The PDK used here is ASAP7 with modified .lib files: the timing, capacitance and power values were changed, while the .lef, .gds and wire RC files are unchanged. All results below are for the modified .lib, and differ from what the original PDK gives.

### config.mk
export PLATFORM = asap7
export DESIGN_NAME = uart_cmd_parser
export DESIGN_NICKNAME = d
export VERILOG_FILES = /design/src/rtl/uart_cmd_parser.sv
export SDC_FILE = /design/constraint.sdc
export NUM_CORES = 1
export LEC_CHECK = 0
export BC_NLDM_LIB_FILES = /design/modified/asap7sc7p5t_AO_RVT_FF_nldm_211120.lib /design/modified/asap7sc7p5t_INVBUF_RVT_FF_nldm_220122.lib /design/modified/asap7sc7p5t_OA_RVT_FF_nldm_211120.lib /design/modified/asap7sc7p5t_SIMPLE_RVT_FF_nldm_211120.lib /design/modified/asap7sc7p5t_SEQ_RVT_FF_nldm_220123.lib
export BUFFER_PORTS_ARGS = -buffer_cell BUFx2_ASAP7_75t_R
export CORE_ASPECT_RATIO = 0.9
export CORE_MARGIN = 2
export CORE_UTILIZATION = 35
export CORNER = BC
export DETAILED_ROUTE_END_ITERATION = 12
export GPL_ROUTABILITY_DRIVEN = 0
export PLACE_DENSITY = 0.61
export SLEW_MARGIN = 20
export SYNTH_ARGS = -nofsm -noshare
export SYNTH_HDL_FRONTEND = slang
export SYNTH_SLANG_ARGS = --single-unit
### constraint.sdc
# times in ps, capacitances in fF
create_clock -name clk -period 530 [get_ports clk]
set_input_delay 79.5 -clock clk [delete_from_list [all_inputs] [get_ports clk]]
set_output_delay 79.5 -clock clk [all_outputs]
set_load 10 [all_outputs]
### src/rtl/uart_cmd_parser.sv
// Byte-stream command parser: frames SYNC, OP, ADDR, DATA, CSUM (XOR) into
// one command handshake, with an inter-byte timeout and saturating error counters.
module uart_cmd_parser #(
   parameter logic [7:0]  SYNC_BYTE      = 8'hA5,
   parameter int unsigned TIMEOUT_CYCLES = 1000000
) (
   input  logic       clk,
   input  logic       rst_n,
   input  logic [7:0] rx_data,
   input  logic       rx_data_valid,
   output logic       rx_data_ready,
   output logic       cmd_valid,
   input  logic       cmd_ready,
   output logic [7:0] cmd_op,
   output logic [7:0] cmd_addr,
   output logic [7:0] cmd_data,
   input  logic       clr_cnt,
   output logic [7:0] csum_err_cnt,
   output logic [7:0] tmo_err_cnt,
   output logic       err_pulse
);

   typedef enum logic [2:0] {
      IDLE,
      GET_OP,
      GET_ADDR,
      GET_DATA,
      GET_CSUM,
      ISSUE
   } state_t;

   localparam logic [31:0] TMO_LAST = 32'(TIMEOUT_CYCLES - 1);

   state_t      state_q, state_d;
   logic [7:0]  op_q, addr_q, data_q;
   logic [31:0] tmo_cnt_q;
   logic        accept, in_get, tmo_hit, csum_err;

   assign accept   = rx_data_valid & rx_data_ready;
   assign in_get   = (state_q == GET_OP) || (state_q == GET_ADDR) ||
                     (state_q == GET_DATA) || (state_q == GET_CSUM);
   // An accepted byte always beats a timeout landing in the same cycle.
   assign tmo_hit  = in_get & ~accept & (tmo_cnt_q == TMO_LAST);
   assign csum_err = (state_q == GET_CSUM) & accept &
                     (rx_data != (op_q ^ addr_q ^ data_q));

   // NOTE: sequential state uses non-blocking assignments so every register
   // samples pre-edge values; asynchronous reset is in the sensitivity list.
   always_ff @(posedge clk or negedge rst_n) begin
      if (!rst_n) state_q <= IDLE;
      else        state_q <= state_d;
   end

   // NOTE: state_d gets a default before the case so no path infers a latch.
   always_comb begin
      state_d = state_q;
      unique case (state_q)
         IDLE:     if (accept && rx_data == SYNC_BYTE) state_d = GET_OP;
         GET_OP:   if (accept) state_d = GET_ADDR;
                   else if (tmo_hit) state_d = IDLE;
         GET_ADDR: if (accept) state_d = GET_DATA;
                   else if (tmo_hit) state_d = IDLE;
         GET_DATA: if (accept) state_d = GET_CSUM;
                   else if (tmo_hit) state_d = IDLE;
         GET_CSUM: if (accept) state_d = csum_err ? IDLE : ISSUE;
                   else if (tmo_hit) state_d = IDLE;
         ISSUE:    if (cmd_ready) state_d = IDLE;
         default:  state_d = IDLE;
      endcase
   end

   always_comb begin
      rx_data_ready = (state_q != ISSUE);
      cmd_valid     = (state_q == ISSUE);
   end

   always_ff @(posedge clk or negedge rst_n) begin
      if (!rst_n) begin
         op_q      <= '0;
         addr_q    <= '0;
         data_q    <= '0;
         tmo_cnt_q <= '0;
      end else begin
         if (accept && state_q == GET_OP)   op_q   <= rx_data;
         if (accept && state_q == GET_ADDR) addr_q <= rx_data;
         if (accept && state_q == GET_DATA) data_q <= rx_data;
         if (accept || !in_get || tmo_hit) tmo_cnt_q <= '0;
         else                              tmo_cnt_q <= tmo_cnt_q + 32'd1;
      end
   end

   always_ff @(posedge clk or negedge rst_n) begin
      if (!rst_n) begin
         csum_err_cnt <= '0;
         tmo_err_cnt  <= '0;
         err_pulse    <= 1'b0;
      end else begin
         err_pulse <= csum_err | tmo_hit;
         if (clr_cnt) begin
            csum_err_cnt <= '0;
            tmo_err_cnt  <= '0;
         end else begin
            if (csum_err && csum_err_cnt != 8'hFF) csum_err_cnt <= csum_err_cnt + 8'd1;
            if (tmo_hit && tmo_err_cnt != 8'hFF)   tmo_err_cnt  <= tmo_err_cnt + 8'd1;
         end
      end
   end

   assign cmd_op   = op_q;
   assign cmd_addr = addr_q;
   assign cmd_data = data_q;

endmodule

### asap7_excerpts/config.mk
# From asap7/config.mk (excerpt)
# A value set with ?= is a default, which the design's own settings replace.
export DONT_USE_CELLS          = *x1p*_ASAP7* *xp*_ASAP7*
export DONT_USE_CELLS          += SDF* ICG*
export MIN_ROUTING_LAYER       ?= M2
export MIN_CLK_ROUTING_LAYER   ?= M4
export MAX_ROUTING_LAYER       ?= M7
### asap7_excerpts/tech.lef
# From asap7/lef/asap7_tech_1x_201209.lef (excerpt)
LAYER M2
  TYPE ROUTING ;
  DIRECTION HORIZONTAL ;
  WIDTH 0.018 ;
  PITCH 0.045 0.036 ;
END M2
LAYER M3
  TYPE ROUTING ;
  DIRECTION VERTICAL ;
  PITCH 0.036 ;
  WIDTH 0.018 ;
END M3
LAYER M4
  TYPE ROUTING ;
  DIRECTION HORIZONTAL ;
  PITCH 0.048 ;
  WIDTH 0.024 ;
END M4
LAYER M5
  TYPE ROUTING ;
  DIRECTION VERTICAL ;
  PITCH 0.048 ;
  WIDTH 0.024 ;
END M5
LAYER M6
  TYPE ROUTING ;
  DIRECTION HORIZONTAL ;
  PITCH 0.064 ;
  WIDTH 0.032 ;
END M6
LAYER M7
  TYPE ROUTING ;
  DIRECTION VERTICAL ;
  PITCH 0.064 ;
  WIDTH 0.032 ;
  TYPE ROUTING ;
  DIRECTION VERTICAL ;
END M7
# From asap7/lef/asap7sc7p5t_28_R_1x_220121a.lef (excerpt)
SITE asap7sc7p5t
  CLASS CORE ;
  SIZE 0.054 BY 0.270 ;
END asap7sc7p5t
### asap7_excerpts/setRC.tcl
# From asap7/setRC.tcl (excerpt)
# Resistance in kohm and capacitance in fF, per um of wire. Final timing uses extracted values instead.
set_layer_rc -layer M2 -resistance 4.62311E-02 -capacitance 1.84542E-01
set_layer_rc -layer M3 -resistance 3.63251E-02 -capacitance 1.53955E-01
set_layer_rc -layer M4 -resistance 2.03083E-02 -capacitance 1.89434E-01
set_layer_rc -layer M5 -resistance 1.93005E-02 -capacitance 1.71593E-01
set_layer_rc -layer M6 -resistance 1.18619E-02 -capacitance 1.76146E-01
set_layer_rc -layer M7 -resistance 1.25311E-02 -capacitance 1.47030E-01
set_wire_rc -signal -resistance 3.23151E-02 -capacitance 1.73323E-01
set_wire_rc -clock -resistance 5.13971E-02 -capacitance 1.44549E-01
### asap7_excerpts/modified/cells.lib
/* modified .lib (not the original values) */
/* Excerpt of the modified library that the flow read. It holds, for a selection of cell families,
   the type with the most total area after synthesis (run 1). It also covers part of the worst setup
   path after layout (run 1). Delay tables are given for some arcs of that path, cut to the rows and
   columns near its slews and loads. The other tables are samples, cut to their first index points.
   Units and nominal conditions, the same in each file, are given once. Everything else is left out.
   */
/* /design/modified/asap7sc7p5t_AO_RVT_FF_nldm_211120.lib (modified) */
library (asap7sc7p5t_AO_RVT_FF_nldm_211120) {
  delay_model : table_lookup;
  capacitive_load_unit (1,ff);
  leakage_power_unit : "1pW";
  time_unit : "1ps";
  voltage_unit : "1V";
  nom_voltage : 0.77;
  lu_table_template (delay_template_7x7_x1) {
    variable_1 : input_net_transition;
    variable_2 : total_output_net_capacitance;
  }
  cell (AO21x1_ASAP7_75t_R) {
    area : 0.08748;
    leakage_power () {
      value : 103.339;
    }
    pin (Y) {
      direction : output;
      function : "(A1 * A2) + (B)";
      max_capacitance : 46.08;
      timing () {
        related_pin : "A1";
        timing_sense : positive_unate;
        timing_type : combinational;
        cell_rise (delay_template_7x7_x1) {
          index_1 ("5, 10");
          index_2 ("0.72, 1.44, 2.88");
          values ( \
            "9.96746, 11.8062, 15.0998", \
            "10.6772, 12.519, 15.8081" \
          );
        }
      }
    }
    pin (A1) {
      direction : input;
      capacitance : 0.551807;
    }
    pin (A2) {
      direction : input;
      capacitance : 0.564414;
    }
    pin (B) {
      direction : input;
      capacitance : 0.564672;
    }
  }
}
/* /design/modified/asap7sc7p5t_INVBUF_RVT_FF_nldm_220122.lib (modified) */
library (asap7sc7p5t_INVBUF_RVT_FF_nldm_211120) {
  lu_table_template (delay_template_7x7_x1) {
    variable_1 : input_net_transition;
    variable_2 : total_output_net_capacitance;
  }
  cell (BUFx2_ASAP7_75t_R) {
    area : 0.0729;
    leakage_power () {
      value : 109.593;
    }
    pin (Y) {
      direction : output;
      function : "A";
      max_capacitance : 92.16;
      timing () {
        related_pin : "A";
        timing_sense : positive_unate;
        timing_type : combinational;
        cell_rise (delay_template_7x7_x1) {
          index_1 ("10, 20, 40");
          index_2 ("2.88, 5.76, 11.52, 23.04");
          values ( \
            "18.5169, 23.0719, 31.684, 48.6122", \
            "21.5342, 26.0777, 34.6885, 51.6288", \
            "25.7342, 30.2927, 38.9856, 55.9333" \
          );
        }
      }
    }
    pin (A) {
      direction : input;
      capacitance : 0.444322;
    }
  }
  cell (INVx1_ASAP7_75t_R) {
    area : 0.04374;
    leakage_power () {
      value : 45.9888;
    }
    pin (Y) {
      direction : output;
      function : "!A";
      max_capacitance : 46.08;
      timing () {
        related_pin : "A";
        timing_sense : negative_unate;
        timing_type : combinational;
        cell_rise (delay_template_7x7_x1) {
          index_1 ("10, 20, 40");
          index_2 ("0.72, 1.44");
          values ( \
            "5.15819, 6.84248", \
            "6.77535, 9.01259", \
            "9.03443, 12.0012" \
          );
        }
        cell_fall (delay_template_7x7_x1) {
          index_1 ("20, 40, 80");
          index_2 ("2.88, 5.76");
          values ( \
            "11.1999, 16.5744", \
            "14.5816, 21.2549", \
            "18.7364, 27.789" \
          );
        }
      }
    }
    pin (A) {
      direction : input;
      capacitance : 0.615344;
    }
  }
}
/* /design/modified/asap7sc7p5t_OA_RVT_FF_nldm_211120.lib (modified) */
library (asap7sc7p5t_OA_RVT_FF_nldm_211120) {
  lu_table_template (delay_template_7x7_x1) {
    variable_1 : input_net_transition;
    variable_2 : total_output_net_capacitance;
  }
  cell (OAI21x1_ASAP7_75t_R) {
    area : 0.11664;
    leakage_power () {
      value : 105.311;
    }
    pin (Y) {
      direction : output;
      function : "(!A1 * !A2) + (!B)";
      max_capacitance : 46.08;
      timing () {
        related_pin : "A1";
        timing_sense : negative_unate;
        timing_type : combinational;
        cell_rise (delay_template_7x7_x1) {
          index_1 ("5, 10, 20");
          index_2 ("0.72, 1.44, 2.88");
          values ( \
            "8.9202, 11.1618, 15.499", \
            "10.6815, 12.888, 17.2384", \
            "13.621, 16.3502, 21.0103" \
          );
        }
      }
    }
    pin (A1) {
      direction : input;
      capacitance : 1.00376;
    }
    pin (A2) {
      direction : input;
      capacitance : 0.873925;
    }
    pin (B) {
      direction : input;
      capacitance : 1.1169;
    }
  }
}
/* /design/modified/asap7sc7p5t_SIMPLE_RVT_FF_nldm_211120.lib (modified) */
library (asap7sc7p5t_SIMPLE_RVT_FF_nldm_250407) {
  lu_table_template (delay_template_7x7) {
    variable_1 : input_net_transition;
    variable_2 : total_output_net_capacitance;
  }
  power_lut_template (power_template_7x7) {
    variable_1 : input_transition_time;
    variable_2 : total_output_net_capacitance;
  }
  cell (AND3x1_ASAP7_75t_R) {
    area : 0.08748;
    cell_leakage_power : 98.6579;
    leakage_power () {
      value : 98.6579;
    }
    pin (Y) {
      direction : output;
      function : "(A * B * C)";
      max_capacitance : 46.08;
      timing () {
        related_pin : "A";
        timing_sense : positive_unate;
        timing_type : combinational;
        cell_rise (delay_template_7x7) {
          index_1 ("5, 10");
          index_2 ("0.72, 1.44");
          values ( \
            "15.393, 17.8948", \
            "16.6202, 19.108" \
          );
        }
      }
      internal_power () {
        related_pin : "C";
        rise_power (power_template_7x7) {
          index_1 ("5, 10, 20");
          index_2 ("0.72, 1.44, 2.88");
          values ( \
            "0.391095, 0.401716, 0.414532", \
            "0.379563, 0.390069, 0.402925", \
            "0.368863, 0.375736, 0.387189" \
          );
        }
      }
    }
    pin (A) {
      direction : input;
      capacitance : 0.627189;
    }
    pin (B) {
      direction : input;
      capacitance : 0.587949;
    }
    pin (C) {
      direction : input;
      capacitance : 0.6196;
    }
  }
  cell (NAND2x1_ASAP7_75t_R) {
    area : 0.08748;
    cell_leakage_power : 65.7205;
    leakage_power () {
      value : 65.7205;
    }
    pin (Y) {
      direction : output;
      function : "(!A) + (!B)";
      max_capacitance : 46.08;
      timing () {
        related_pin : "A";
        timing_sense : negative_unate;
        timing_type : combinational;
        cell_rise (delay_template_7x7) {
          index_1 ("5, 10, 20");
          index_2 ("0.72, 1.44");
          values ( \
            "5.89375, 7.41547", \
            "7.13942, 8.67023", \
            "9.34367, 11.1651" \
          );
        }
      }
      internal_power () {
        related_pin : "B";
        rise_power (power_template_7x7) {
          index_1 ("5, 10");
          index_2 ("0.72, 1.44, 2.88");
          values ( \
            "0.31597, 0.345458, 0.372438", \
            "0.288184, 0.313767, 0.343524" \
          );
        }
      }
    }
    pin (A) {
      direction : input;
      capacitance : 0.981872;
    }
    pin (B) {
      direction : input;
      capacitance : 0.9833;
    }
  }
  cell (NOR2x1_ASAP7_75t_R) {
    area : 0.08748;
    cell_leakage_power : 32.5698;
    leakage_power () {
      value : 32.5698;
    }
    pin (Y) {
      direction : output;
      function : "(!A * !B)";
      max_capacitance : 46.08;
      timing () {
        related_pin : "A";
        timing_sense : negative_unate;
        timing_type : combinational;
        cell_rise (delay_template_7x7) {
          index_1 ("5, 10, 20");
          index_2 ("0.72, 1.44, 2.88");
          values ( \
            "7.41358, 9.47765, 13.5147", \
            "8.74522, 10.8752, 14.9324", \
            "10.4608, 13.0003, 17.5085" \
          );
        }
      }
    }
    pin (A) {
      direction : input;
      capacitance : 1.02407;
    }
    pin (B) {
      direction : input;
      capacitance : 1.03794;
    }
  }
  cell (OR3x1_ASAP7_75t_R) {
    area : 0.08748;
    cell_leakage_power : 80.8154;
    leakage_power () {
      value : 80.8154;
    }
    pin (Y) {
      direction : output;
      function : "(A) + (B) + (C)";
      max_capacitance : 46.08;
      timing () {
        related_pin : "B";
        timing_sense : positive_unate;
        timing_type : combinational;
        cell_fall (delay_template_7x7) {
          index_1 ("10, 20, 40");
          index_2 ("1.44, 2.88, 5.76, 11.52");
          values ( \
            "20.0927, 23.8354, 30.3442, 42.3837", \
            "22.0268, 25.7776, 32.2865, 44.3279", \
            "25.192, 29.0656, 35.6923, 47.8013" \
          );
        }
      }
    }
    pin (A) {
      direction : input;
      capacitance : 0.53603;
    }
    pin (B) {
      direction : input;
      capacitance : 0.502813;
    }
    pin (C) {
      direction : input;
      capacitance : 0.52994;
    }
  }
  cell (TIEHIx1_ASAP7_75t_R) {
    area : 0.04374;
    cell_leakage_power : 0.994573;
    leakage_power () {
      value : 0.994573;
    }
    pin (H) {
      direction : output;
      function : "1";
    }
  }
  cell (XNOR2x2_ASAP7_75t_R) {
    area : 0.16038;
    cell_leakage_power : 208.393;
    leakage_power () {
      value : 208.393;
    }
    pin (Y) {
      direction : output;
      function : "(A * B) + (!A * !B)";
      max_capacitance : 92.16;
      timing () {
        related_pin : "A";
        timing_sense : non_unate;
        timing_type : combinational;
        cell_rise (delay_template_7x7) {
          index_1 ("5, 10, 20");
          index_2 ("1.44, 2.88, 5.76");
          values ( \
            "20.5279, 22.7727, 26.8028", \
            "21.6718, 23.9219, 27.9479", \
            "23.6738, 25.921, 29.9574" \
          );
        }
      }
    }
    pin (A) {
      direction : input;
      capacitance : 0.735923;
    }
    pin (B) {
      direction : input;
      capacitance : 0.689751;
    }
  }
}
/* /design/modified/asap7sc7p5t_SEQ_RVT_FF_nldm_220123.lib (modified) */
library (asap7sc7p5t_SEQ_RVT_FF_nldm_220123) {
  lu_table_template (delay_template_7x7) {
    variable_1 : input_net_transition;
    variable_2 : total_output_net_capacitance;
  }
  power_lut_template (passive_power_template_7x1) {
    variable_1 : input_transition_time;
  }
  cell (DFFASRHQNx1_ASAP7_75t_R) {
    area : 0.37908;
    leakage_power () {
      value : 274.566;
    }
    pin (QN) {
      direction : output;
      function : "IQN";
      max_capacitance : 46.08;
      timing () {
        related_pin : "CLK";
        timing_sense : non_unate;
        timing_type : rising_edge;
        cell_rise (delay_template_7x7) {
          index_1 ("10, 20");
          index_2 ("2.88, 5.76");
          values ( \
            "32.0484, 38.5313", \
            "33.8625, 40.3475" \
          );
        }
      }
    }
    pin (CLK) {
      direction : input;
      capacitance : 0.508184;
      internal_power () {
        when : "(!D * !RESETN * !SETN * !QN)";
        rise_power (passive_power_template_7x1) {
          index_1 ("5, 10");
          values ( \
            "0.612135, 0.603278" \
          );
        }
      }
    }
    pin (D) {
      direction : input;
      capacitance : 0.629663;
    }
    pin (RESETN) {
      direction : input;
      capacitance : 0.810938;
    }
    pin (SETN) {
      direction : input;
      capacitance : 1.1761;
    }
    ff (IQN,IQNN) {
      clear : "!SETN";
      clocked_on : "CLK";
      next_state : "!D";
      preset : "!RESETN";
    }
  }
}
# results with the modified .lib
Word level (Yosys, flattened, before mapping). Cells that the tools add are included.

Output and inout port bits: 43. Bits in registers: 76. Word-level logic and storage cells: 63.

Bitwise gates (word level): 9. Add/sub/neg operators: 3. Mux-type cells: 14. Equal/unequal tests: 13. Reduce and logical (&&, ||, !) cells: 16.

Operators by type and width (count): 32-bit by 1-bit adder with 32-bit output, second input constant (1); 32-bit by 20-bit == test with 1-bit output, second input constant (1); 32-bit two-way mux (1); 8-bit two-way mux (4); 3-bit two-way mux (8); 3-bit one-hot mux with 6 select lines (1); 8-bit by 1-bit adder with 8-bit output, second input constant (2); 8-bit != test, second input constant (2); 8-bit bitwise XOR (2); 8-bit == test, second input constant (1); 8-bit != test (1); 3-bit by 2-bit == test with 1-bit output, second input constant (2); 3-bit == test, second input constant (2); 1-bit logical AND (6); 1-bit AND (5); 1-bit logical OR (5); 2-bit nonzero test (2); 3-bit by 1-bit == test with 1-bit output, second input constant (1); 3-bit zero test (1); 3-bit != test, second input constant (1); 2-bit by 1-bit != test with 1-bit output, second input constant (1); 2-bit != test, second input constant (1); 2-bit AND reduction (1); 1-bit zero test (1); 2 further kinds (2).

Longest topological paths before layout. Gate-level depths: netlist (run 1).

Depth in word-level cells: 9. Gate-level depth with buffers: 9. Mapped depth without buffers: 6.

Worst setup path before layout (run 1). No wires, ideal clock.

Kind: input to register. Start point: input port rx_data[7]. End point: register csum_err_cnt[6]. Arrival time: 227.3 ps. Path buffers: 1. Slack: 299.3 ps. Stages on the path: 7. Library setup time: 3.4 ps. Cells stage by stage: XOR2x2 XNOR2x2 AND4x1 AO21x1 OR5x1 OA211x2 BUFx2.

Cells in the longest elaborated chain, start to end: 4.

RTL lines: from (decl) (line 9) `input logic [7:0] rx_data,`; 8-bit != test (line 45) `(rx_data != (op_q ^ addr_q ^ data_q));`; 1-bit AND (line 44) `assign csum_err = (state_q == GET_CSUM) & accept &`; 1-bit logical AND (line 103) `if (csum_err && csum_err_cnt != 8'hFF) csum_err_cnt <= csum_err_cnt + 8'd1;`; 2-bit nonzero test (no line); to (signal assigned) (line 103); to (decl) (line 18) `output logic [7:0] csum_err_cnt,`.

No other way between the ends. A chain may end at the register's enable or synchronous reset.

Worst setup path after layout (run 1).
Start point: register state_q[1]. End point: output port cmd_valid.

Cells in the longest elaborated chain, start to end: 1.

RTL lines: from (decl) (line 34) `state_t state_q, state_d;`; from (signal assigned) (line 51) `else state_q <= state_d;`; 3-bit == test (line 74) `cmd_valid = (state_q == ISSUE);`; to (decl) (line 12) `output logic cmd_valid,`.

No other way between the ends.

Cells and area after synthesis (run 1), for the excerpt's cell types.
Instances and area: DFFASRHQNx1 (count 76, area of all instances 28.810 µm²); AND3x1 (count 38, area of all instances 3.324 µm²); NAND2x1 (count 33, area of all instances 2.887 µm²); XNOR2x2 (count 18, area of all instances 2.887 µm²); AO21x1 (count 30, area of all instances 2.624 µm²); INVx1 (count 56, area of all instances 2.449 µm²); NOR2x1 (count 24, area of all instances 2.100 µm²); OR3x1 (count 19, area of all instances 1.662 µm²); OAI21x1 (count 11, area of all instances 1.283 µm²); BUFx2 (count 14, area of all instances 1.021 µm²); TIEHIx1 (count 1, area of all instances 0.044 µm²); other types (19) (count 100, area of all instances 11.722 µm²); all cells (count 420, area of all instances 60.813 µm²).

Worst setup path after layout (run 1), arc by arc. Extracted parasitics: loads include the wires, and delays are computed at the effective capacitance, not at the whole load.

Kind: register to output. Clock arrival at the launching flip-flop: 51.1 ps.

Arcs: DFFASRHQNx1 (pins CLK->QN, edge in and out rise->rise, wire delay to the input 0.0 ps, input transition 18.9 ps, output load 5.02 fF, arc delay 38.3 ps); INVx1 (pins A->Y, edge in and out rise->fall, wire delay to the input 0.4 ps, input transition 27.8 ps, output load 3.05 fF, arc delay 12.8 ps); OR3x1 (pins B->Y, edge in and out fall->fall, wire delay to the input 0.1 ps, input transition 16.7 ps, output load 4.54 fF, arc delay 28.6 ps); INVx1 (pins A->Y, edge in and out fall->rise, wire delay to the input 0.5 ps, input transition 25.3 ps, output load 1.43 fF, arc delay 9.7 ps); BUFx2 (pins A->Y, edge in and out rise->rise, wire delay to the input 0.1 ps, input transition 11.8 ps, output load 10.21 fF, arc delay 29.6 ps).

Arrival time: 172.4 ps. Required time: 450.5 ps. Slack: 278.1 ps.

# results with the modified .lib
==> results of run 1 <==
## state kept, by name, summed over array words and instances, names as in the netlist
register	flops
cmd_addr	8
tmo_err_cnt	8
tmo_cnt_q	32
csum_err_cnt	8
cmd_data	8
state_q	3
cmd_op	8
err_pulse	1
## power groups by stage
stage	registers [mW]	logic (mW)	clock network (mW)
2_1_floorplan	0.429	0.492	0
3_3_place_gp	0.440	0.553	0
3_5_place_dp	0.440	0.554	0
4_1_cts	0.432	0.554	0.178
5_1_grt	0.434	0.572	0.184
6_report	0.431	0.554	0.176
## placed cells by master (no fill, tap or decap)
cell type    netlist  routed
NOR2x1            24      24
DFFASRHQNx1       76      76
BUFx6f             6       1
NAND3x1            2       2
OA21x2             8       8
BUFx2             14      55
NOR3x1             1       1
AO21x1            30      30
OR3x4              1       1
OR2x6              1       1
BUFx16f            0       2
OA31x2             1       1
AND2x2            11      11
BUFx3              3       5
INVx1             56      56
AOI211x1           1       1
AOI21x1            4       4
OR4x2              2       2
NAND2x1           33      33
OA211x2            6       6
INVx3              0       2
AND4x1            11      11
TIEHIx1            1      76
OR4x1             12      12
OR2x2              8       8
AND3x1            38      38
BUFx4              0       9
OR3x1             19      19
XNOR2x2           18      18
OAI21x1           11      11
OR5x1              7       7
AND5x1             1       1
XOR2x2            14      14
## final timing paths
| kind | start | endpoint | slack [ps] | depth (start not counted) |
|---|---|---|---|---|
| setup / recovery | state_q[1] | cmd_valid | 278 | 4 |
| hold / removal | csum_err_cnt[7] | csum_err_cnt[7] | 29 | 1 |
| setup reg to reg | state_q[0] | tmo_cnt_q[28] | 317 | 5 |
| hold reg to reg | csum_err_cnt[7] | csum_err_cnt[7] | 29 | 1 |
| max in group asynchronous | rst_n | tmo_err_cnt[5] | 420 | 3 |
| min in group asynchronous | rst_n | cmd_op[6] | 37 | 1 |
## final cells by class
type | instances | area share, %
clock buffer | 14 | 1.996
clock inverter | 2 | 0.2058
inverter | 56 | 3.457
multi-input combinational | 264 | 38.60
sequential | 76 | 40.66
tap | 90 | 3.704
tie | 76 | 4.691
timing repair buffer | 58 | 6.687
## routing by layer
| layer | up-vias | GRT usage (%) | part of all wire, % |
|---|---|---|---|
| M1 | 1553 | - | - |
| M2 | 2306 | 11.02 | 43 |
| M3 | 196 | 8.460 | 44 |
| M4 | 33 | 2.575 | 9.5 |
| M5 | 0 | 1.251 | 3.5 |
| M6 | 0 | 0 | 0 |
| M7 | - | 0 | 0 |
## cells by family after synthesis
| group | count (synthesis) |
|---|---|
| AND/OR/NAND/NOR | 171 |
| buffers and inverters | 79 |
| flip-flops | 76 |
| AO/OA/AOI/OAI | 61 |
| XOR/XNOR | 32 |
| other | 1 |
## worst reg2reg max path: stages, from the launching register on
cell	delay [ps]
DFFASRHQNx1	40
AND2x2	21
XNOR2x2	25
NOR2x1	17
OA31x2	61
AND3x1	40
## per-stage QoR
stage / cells / hold WS, ps / power [mW] / area [um^2]
final: 636 / 28.61 / 1.161 / 70.86
after CTS: 634 / 28.58 / 1.164 / 70.22
after global placement: 618 / 27.85 / 0.9928 / 68.66
after floorplan: 495 / 26.68 / 0.9205 / 64.09
after detailed placement: 618 / 28.06 / 0.9941 / 68.66
after global routing: 636 / 29.15 / 1.190 / 70.86
==> key figures, run 1 <==
Logic synthesis
  • Commonest cells post-synth: 76 x DFFASRHQNx1, 56 x INVx1, 38 x AND3x1
  • Top-count cell post-synth: DFFASRHQNx1
  • Syn Inst Count: 420
  • Yosys cell types: 30
  • Avg Cell Area, Syn: 0.1448 um^2
  • Top_reg_cell synth: DFFASRHQNx1
  • FFs w/ async S/R, synth: 100.0%
  • Yosys warns: 1
  • Largest family of logic cells by synthesized area: simple AND/OR/NAND/NOR gates
  • Cell taking the most area after synthesis: DFFASRHQNx1
  • Synth Cell Area: 60.81 um^2
  • Post-synthesis adder-cell area fraction: 0%
  • Area share of xor/xnor cells in the synthesized design: 8.439%
  • Area share of the largest cell type after synthesis: 47.37%
  • Simple-gate share of the synthesized area: 26.20%
  • Leading post-synthesis cells by cell area: DFFASRHQNx1 47%, AND3x1 5.5%, NAND2x1 4.7%
  • Post-synthesis compound-gate area fraction: 10.33%
  • Post-synthesis sequential area ratio: 47.37%
  • #FFs+latches synth: 76

Timing
  • Fin Setup TNS: 0 ps
  • Rel. slew slack: 67.20%
  • Fin crit share: 47.52%
  • Final Hold Fails: 0
  • Setup WS post-layout: 278.1 ps
  • Max Fclk: 3.971 GHz
  • Min cycle time layout: 251.9 ps
  • Fin Clk Skew: 3.083 ps
  • Max Slew Vio Count: 0
  • Worst-Margin Slew: 105.0 ps
  • RSZ-0062 raised after global routing: false
  • Setup violators final: 0

Critical path
  • CP top delay family: buffers and inverters
  • CP startpoint kind: flop
  • Critical Path Max Stage Delay: 38 ps
  • WP data required: 451 ps
  • Most used cell along the critical path: INVx1
  • Slowest library cell on the worst path: DFFASRHQNx1
  • Crit path max fanout: 7
  • CP endpoint kind: output port
  • Buf/Inv on CP: 3
  • CP Class: flop to output port
  • Arrival time at the worst endpoint: 172 ps
  • Critical-path cell list: INVx1 -> OR3x1 -> INVx1 -> BUFx2

Route
  • M4 WL post-DR: 110 um
  • M3 wire len: 512 um
  • Pre-antenna DRT Iters: 2
  • M2 Wirelength: 494 um
  • Initial DRC Count: 114
  • Via/cell ratio: 6.428
  • Detail Route Antenna Nets: 0
  • Wire per inst: 1.822 um
  • Vias: 4088
  • Post-route DRC violation count: 0
  • WL final: 1.159 mm

Finish
  • Fillers: 841
  • Ant. Diodes: 0
  • Area delta synth->final: 16.52%
  • Reg area: 28.81 um^2
  • Fin nets: 554
  • Fin util: 42.19%
  • Share of layout cells above drive strength 1: 26.37%
  • Multi-input logic area: 27.35 um^2

Place
  • IO buf count: 55
  • Dpl hpwl: 852.7 um
  • Post-Place Setup Slack: 285.8 ps

Clock network
  • Clock Path Buffers: 2
  • CTS Sinks: 76
  • Postcts setup bufs: 0
  • Clock root cell: BUFx4
  • CTS tree: done
  • CTS Buf Count: 9
  • Hold Buf Count CTS: 0
  • Worst-skew pair later-pin latency: 52 ps
  • Cts repair resizes: 0
  • Clk pin slew, worst setup/hold paths: 19 ps
  • H-Tree Depth: 3

Floorplan
  • IO Count: 56
  • Die ar.: 295.3 um^2
  • Row cnt: 45
  • Starting Density: 36.21%
  • Die Span Y: 16.51 um
  • Die X: 17.89 um
  • Core ar.: 168.0 um^2

Power and ir drop
  • Max IR drop VDD: 0.003916 V
  • Sw Ratio: 31.35%
  • Sequential share of power: 37.1%
  • Combinational power share: 47.7%
  • Power share of the clock group: 15.2%
  • Sw Pwr: 364.1 uW
  • Int Pwr: 797.2 uW
  • Leak: 43.20 nW
  • PwrDens: 16390 nW/um^2

Min path
  • Tightest Hold Check Type: flop to flop

Global route
  • All-Layer GR Usage: 4.746%
  • Global route overflow: 0
  • First-pass GRT wire length: 1.812 mm
  • Largest net degree at the start of global routing: 60
  • Number of global-route vias before repair: 3606

Job
  • Max-Cap Viols: 0

Status
  • Status: finished clean
(Power assumes the default switching activity.)
==> run 2, diff against run 1 <==
--- a/config.mk
+++ b/config.mk
@@ -13,7 +13,7 @@
 export CORNER = BC
 export DETAILED_ROUTE_END_ITERATION = 12
 export GPL_ROUTABILITY_DRIVEN = 0
-export PLACE_DENSITY = 0.61
+export PLACE_DENSITY = 0.63
 export SLEW_MARGIN = 20
 export SYNTH_ARGS = -nofsm -noshare
 export SYNTH_HDL_FRONTEND = slang
==> constraint.sdc (replaced) <==
# times in ps, capacitances in fF
create_clock -name clk -period 220 [get_ports clk]
set_input_delay 33 -clock clk [delete_from_list [all_inputs] [get_ports clk]]
set_output_delay 33 -clock clk [all_outputs]
set_load 10 [all_outputs]
# results with the modified .lib
==> run 2 against run 1 <==
Effect of this change: sequential share of layout area shrank 0.77 points; first-iteration DRC count down 1.8%; wire length is 1.1% higher; global-route usage grew 0.11 points; critical path type is now flop to flop.
==> key figures, run 2 (synthesized netlist as in run 1, its figures left out) <==
Critical path
  • Arrival time at the worst endpoint: 252 ps (+80 ps)
  • CP Class: flop to flop
  • RR Startpoint: tmo_cnt_q[0]
  • WP data required: 262 ps (-188 ps)
  • FF-to-FF End: tmo_err_cnt[3]
  • Reg2Reg Setup Slack: 10 ps (-307 ps)
  • Reg2Reg Depth: 6 (+1)
  • Crit path max fanout: 11 (+4)
  • CP startpoint kind: flop
  • CP endpoint kind: flop

Timing
  • Worst-Margin Slew: 98.65 ps (-6.313 ps)
  • Setup violators final: 0 (unchanged)
  • Fin crit share: 95.49%
  • Final Hold Fails: 0 (unchanged)
  • Fin Clk Skew: 3.955 ps (+0.8725 ps)
  • Rel. slew slack: 69.17% (+2.0 points)
  • Setup WS post-layout: 9.919 ps (-268.2 ps)
  • Max Slew Vio Count: 0 (unchanged)
  • Max Fclk: 4.760 GHz
  • Min cycle time layout: 210.1 ps
  • RSZ-0062 raised after global routing: false
  • Hold_ws: 4.759 ps (-23.85 ps)
  • Fin Setup TNS: 0 ps (unchanged)

Finish
  • Ant. Diodes: 0 (unchanged)
  • Fillers: 824 (-2.0%)
  • Area delta synth->final: 18.77%
  • Max reg flops: 32 (unchanged)
  • Largest reg by FF count: tmo_cnt_q
  • Commonest cells after routing, fill and taps aside: 76 x DFFASRHQNx1, 76 x TIEHIx1, 65 x BUFx2
  • Share of layout cells above drive strength 1: 27.96% (+1.6 points)
  • Fin nets: 566 (+2.2%)
  • Design Area, Final: 72.23 um^2 (+1.9%)

Floorplan
  • Starting Density: 36.21% (unchanged)
  • Die Span Y: 16.51 um (unchanged)
  • Die ar.: 295.3 um^2 (unchanged)
  • Die X: 17.89 um (unchanged)
  • Row cnt: 45 (unchanged)
  • Core ar.: 168.0 um^2 (unchanged)
  • IO Count: 56 (unchanged)

Power and ir drop
  • PwrDens: 41600 nW/um^2 (+150%)
  • Leak: 44.62 nW (+3.3%)
  • Max IR drop VDD: 0.008525 V (+120%)
  • Power consumption: 3.005 mW (+160%)

Route
  • Post-route DRC violation count: 0 (unchanged)
  • Pre-antenna DRT Iters: 4 (+2)
  • Wire per inst: 1.809 um (-0.75%)
  • WL final: 1.172 mm (+1.1%)
  • Vias: 4113 (+0.61%)
  • Detail Route Antenna Nets: 0 (unchanged)
  • Initial DRC Count: 112 (-1.8%)
  • Via/cell ratio: 6.347 (-1.3%)

Place
  • IO buf count: 55 (unchanged)
  • Post-Place Setup Slack: 15.54 ps (-270.2 ps)
  • Post-place instance area: 69.18 um^2 (+0.76%)
  • Dpl hpwl: 870.6 um (+2.1%)

Clock network
  • CTS Sinks: 76 (unchanged)
  • Postcts setup bufs: 0 (unchanged)
  • CTS Buf Count: 9 (unchanged)
  • Hold Buf Count CTS: 10 (+10)
  • Worst-skew pair later-pin latency: 53 ps (about the same)
  • Clock root cell: BUFx4
  • Clock Path Buffers: 2 (unchanged)
  • Cts repair resizes: 0 (unchanged)
  • CTS tree: done
  • H-Tree Depth: 3 (unchanged)
  • Clk pin slew, worst setup/hold paths: 21 ps (+2 ps)

Global route
  • Number of global-route vias before repair: 3818 (+5.9%)
  • Global route overflow: 0 (unchanged)
  • All-Layer GR Usage: 4.858% (+0.11 points)
  • Largest net degree at the start of global routing: 29 (-52%)
  • First-pass GRT wire length: 1.882 mm (+3.9%)

Min path
  • Hold-critical path depth: 3 (+2)
  • Hold Path Sink: state_q[2]
  • Min-delay src: cmd_ready
  • Tightest Hold Check Type: primary input to flop

Job
  • Max-Cap Viols: 0 (unchanged)

Status
  • Status: finished clean
[run 2: changes by cell type in the layout (fill, tap and decap cells not counted)]
cell	previous run	this run
BUFx2	55	65
BUFx16f	2	0
BUFx3	5	3
INVx3	2	0
INVx6	0	1
INVx4	0	2
BUFx24	0	2
BUFx6f	1	4
[run 2: area by class of cell]
class / instances / area [um^2] / area share [%]
sequential: 76 / 28.81 / 39.89
multi-input combinational: 264 / 27.35 / 37.87
timing repair buffer: 70 / 5.351 / 7.408
inverter: 56 / 2.449 / 3.391
clock inverter: 3 / 0.2916 / 0.4037
clock buffer: 13 / 2.027 / 2.806
tie: 76 / 3.324 / 4.602
tap: 90 / 2.624 / 3.633
[run 2: power breakdown]
part           internal (mW)  leakage (nW)  switching [mW]
clock network          0.411          2.58           0.195
registers              0.931          11.5           0.106
logic                  0.760          30.5           0.602
total                   2.10          44.6           0.903
[run 2: how the worst max path moves through the flow]
stage / start / endpoint / slack (ps) / cells past startpoint
3_3_place_gp: tmo_cnt_q[0] / tmo_err_cnt[3] / 19 / 6
3_5_place_dp: tmo_cnt_q[0] / tmo_err_cnt[3] / 16 / 6
2_1_floorplan: tmo_cnt_q[0] / tmo_err_cnt[1] / 13 / 8
6_report: tmo_cnt_q[0] / tmo_err_cnt[3] / 10 / 6
5_1_grt: state_q[1] / cmd_valid / 4 / 4
4_1_cts: state_q[1] / cmd_valid / 11 / 4
[run 2: critical path: stages, from the launching register on]
cell         delay (ps)
DFFASRHQNx1          38
OR5x1                37
OR2x6                20
OR3x1                19
OR4x1                42
OAI21x1              17
OA211x2              25
[run 2: stage by stage]
stage | cells | utilization, %
floorplan | 495 | -
global placement | 622 | 41.19
detailed placement | 622 | 41.19
CTS | 648 | 43.00
global route | 648 | 43.00
finish | 648 | 43.00
[run 2: routing by layer]
| layer | up-vias | track usage (%) | wire length (um) |
|---|---|---|---|
| M4 | 29 | 2.614 | 112 |
| M5 | 0 | 1.029 | 36 |
| M7 | - | 0 | 0 |
| M1 | 1577 | - | - |
| M3 | 201 | 9.397 | 545 |
| M2 | 2306 | 10.66 | 477 |
| M6 | 0 | 0 | 0 |
==> run 3, diff against run 2 <==
--- a/config.mk
+++ b/config.mk
@@ -6,15 +6,16 @@
 export NUM_CORES = 1
 export LEC_CHECK = 0
 export BC_NLDM_LIB_FILES = /design/modified/asap7sc7p5t_AO_RVT_FF_nldm_211120.lib /design/modified/asap7sc7p5t_INVBUF_RVT_FF_nldm_220122.lib /design/modified/asap7sc7p5t_OA_RVT_FF_nldm_211120.lib /design/modified/asap7sc7p5t_SIMPLE_RVT_FF_nldm_211120.lib /design/modified/asap7sc7p5t_SEQ_RVT_FF_nldm_220123.lib
-export BUFFER_PORTS_ARGS = -buffer_cell BUFx2_ASAP7_75t_R
+export BUFFER_PORTS_ARGS = -buffer_cell BUFx4_ASAP7_75t_R
 export CORE_ASPECT_RATIO = 0.9
 export CORE_MARGIN = 2
 export CORE_UTILIZATION = 35
 export CORNER = BC
 export DETAILED_ROUTE_END_ITERATION = 12
 export GPL_ROUTABILITY_DRIVEN = 0
-export PLACE_DENSITY = 0.63
+export PLACE_DENSITY = 0.61
 export SLEW_MARGIN = 20
 export SYNTH_ARGS = -nofsm -noshare
 export SYNTH_HDL_FRONTEND = slang
 export SYNTH_SLANG_ARGS = --single-unit
+export TNS_END_PERCENT = 20
==> constraint.sdc (replaced) <==
# times in ps, capacitances in fF
create_clock -name clk -period 215 [get_ports clk]
set_input_delay 32.25 -clock clk [delete_from_list [all_inputs] [get_ports clk]]
set_output_delay 32.25 -clock clk [all_outputs]
set_load 10 [all_outputs]
# results with the modified .lib
==> run 3 against run 2 <==
Effect of this change: hold slack got worse by 2.7 ps; sequential power about the same; utilization up 0.60 points; worst setup slack got worse by 4.1 ps; first-iteration DRC count shrank 15%; critical path depth is the same; largest cell class unchanged; largest power group unchanged.
==> key figures, run 3 (synthesized netlist as in run 1, its figures left out) <==
Timing
  • Max Fclk: 4.782 GHz (+0.45%)
  • Fin crit share: 97.27% (+1.8 points)
  • Fin Setup TNS: 0 ps (unchanged)
  • Max Slew Vio Count: 0 (unchanged)
  • RSZ-0062 raised after global routing: false
  • Setup violators final: 0 (unchanged)
  • Rel. slew slack: 64.98% (-4.2 points)
  • Final Hold Fails: 0 (unchanged)
  • Min cycle time layout: 209.1 ps (-0.9435 ps)
  • Worst-Margin Slew: 112.1 ps (+13.41 ps)
  • Hold_ws: 2.040 ps (-2.718 ps)
  • Fin Clk Skew: 3.091 ps (-0.8646 ps)

Critical path
  • WP data required: 256 ps (-6 ps)
  • CP startpoint kind: flop
  • FF-to-FF End: tmo_err_cnt[3]
  • CP top delay family: simple AND/OR/NAND/NOR gates
  • CP endpoint kind: flop
  • CP Class: flop to flop
  • RR Startpoint: tmo_cnt_q[0]
  • Critical-path cell list: OR5x1 -> OR2x6 -> OR3x1 -> OR4x1 -> OAI21x1 -> OA211x2
  • Arrival time at the worst endpoint: 251 ps (-2 ps)
  • Buf/Inv on CP: 0 (unchanged)
  • Reg2Reg Depth: 6 (unchanged)
  • Critical Path Max Stage Delay: 42 ps (about the same)
  • Slowest library cell on the worst path: OR4x1
  • Reg2Reg Setup Slack: 6 ps (-4 ps)
  • Crit path max fanout: 11 (unchanged)

Clock network
  • Clock Path Buffers: 2 (unchanged)
  • H-Tree Depth: 3 (unchanged)
  • Postcts setup bufs: 0 (unchanged)
  • Clk pin slew, worst setup/hold paths: 19 ps (-3 ps)
  • Worst-skew pair later-pin latency: 51 ps (-2 ps)
  • CTS Buf Count: 9 (unchanged)
  • CTS tree: done
  • Clock root cell: BUFx4
  • CTS Sinks: 76 (unchanged)

Finish
  • Commonest cells after routing, fill and taps aside: 76 x DFFASRHQNx1, 76 x TIEHIx1, 63 x BUFx4
  • Ant. Diodes: 0 (unchanged)
  • Fillers: 849 (+3.0%)
  • Largest reg by FF count: tmo_cnt_q
  • Fin nets: 562 (-0.71%)
  • Area delta synth->final: 20.43%
  • Max reg flops: 32 (unchanged)
  • Reg area: 28.81 um^2 (unchanged)
  • Multi-input logic area: 27.37 um^2 (about the same)
  • Share of layout cells above drive strength 1: 27.62% (-0.34 points)

Floorplan
  • Die Span Y: 16.51 um (unchanged)
  • IO Count: 56 (unchanged)
  • Die ar.: 295.3 um^2 (unchanged)
  • Core ar.: 168.0 um^2 (unchanged)
  • Starting Density: 36.21% (unchanged)
  • Row cnt: 45 (unchanged)
  • Die X: 17.89 um (unchanged)

Min path
  • Tightest Hold Check Type: primary input to asynchronous set/reset pin

Place
  • Dpl hpwl: 863.6 um (-0.80%)
  • IO buf count: 55 (unchanged)

Global route
  • Number of global-route vias before repair: 3736 (-2.1%)
  • First-pass GRT wire length: 1.861 mm (-1.1%)
  • Global route overflow: 0 (unchanged)
  • Largest net degree at the start of global routing: 47 (+62%)
  • All-Layer GR Usage: 4.841% (-0.017 points)

Power and ir drop
  • PwrDens: 42550 nW/um^2 (+2.3%)
  • Leak: 46.71 nW (+4.7%)
  • Max IR drop VDD: 0.009296 V (+9.0%)

Route
  • Pre-antenna DRT Iters: 3 (-1)
  • Vias: 4074 (-0.95%)
  • Post-route DRC violation count: 0 (unchanged)
  • Wire per inst: 1.793 um (-0.84%)
  • Initial DRC Count: 95 (-15%)
  • WL final: 1.155 mm (-1.5%)
  • Via/cell ratio: 6.326 (-0.33%)
  • Detail Route Antenna Nets: 0 (unchanged)

Job
  • Max-Cap Viols: 0 (unchanged)

Status
  • Status: finished clean
## run 3: what timing repair did
action | CTS | global route
resized for setup | 0 | 2
hold buffers | 1 | 2
setup endpoints to repair | 0 | 1
endpoints found under the hold margin | 3 | 3
## run 3: where the power goes
part	switching (mW)	total, mW	leakage [nW]	internal (mW)
registers	0.0980	1.05	11.5	0.954
clock network	0.174	0.548	2.10	0.374
logic	0.629	1.52	33.1	0.888
total	0.900	3.12	46.7	2.22
## run 3: worst register-to-register path, stage delays in order, from the launching register on
cell and delay [ps]:
DFFASRHQNx1 37, OR5x1 37, OR2x6 20, OR3x1 20, OR4x1 42, OAI21x1 19
OA211x2 25
## run 3: layout make-up
type / instances / share of cell area (%)
tie: 76 / 4.539
inverter: 56 / 3.345
multi-input combinational: 264 / 37.37
clock buffer: 16 / 2.727
sequential: 76 / 39.34
timing repair buffer: 66 / 9.098
tap: 90 / 3.584
## run 3: how the worst max path moves through the flow
stage,startpoint,to,cells after the start
floorplan,tmo_cnt_q[0],tmo_err_cnt[1],8
global placement,tmo_cnt_q[0],tmo_err_cnt[3],6
detailed placement,tmo_cnt_q[0],tmo_err_cnt[3],6
CTS,state_q[1],cmd_valid,5
global route,tmo_cnt_q[0],tmo_err_cnt[3],6
finish,tmo_cnt_q[0],tmo_err_cnt[3],6
## run 3: routing by layer
layer | routed length (um) | track usage, %
M2 | 487 | 11.29
M3 | 512 | 8.563
M4 | 114 | 2.693
M5 | 41 | 1.237
M6 | 0 | 0
M7 | 0 | 0
## run 3: per-stage QoR
step | std cells | area, um^2 | worst slack [ps] | total power, mW | utilization, %
floorplan | 495 | 64.09 | 7.558 | 2.269 | -
CTS | 642 | 73.06 | 4.482 | 3.132 | 43.50
detailed placement | 625 | 70.99 | 10.66 | 2.592 | 42.27
global placement | 625 | 70.99 | 12.54 | 2.583 | 42.27
finish | 644 | 73.24 | 5.862 | 3.116 | 43.60
global route | 644 | 73.24 | 2.146 | 3.195 | 43.60
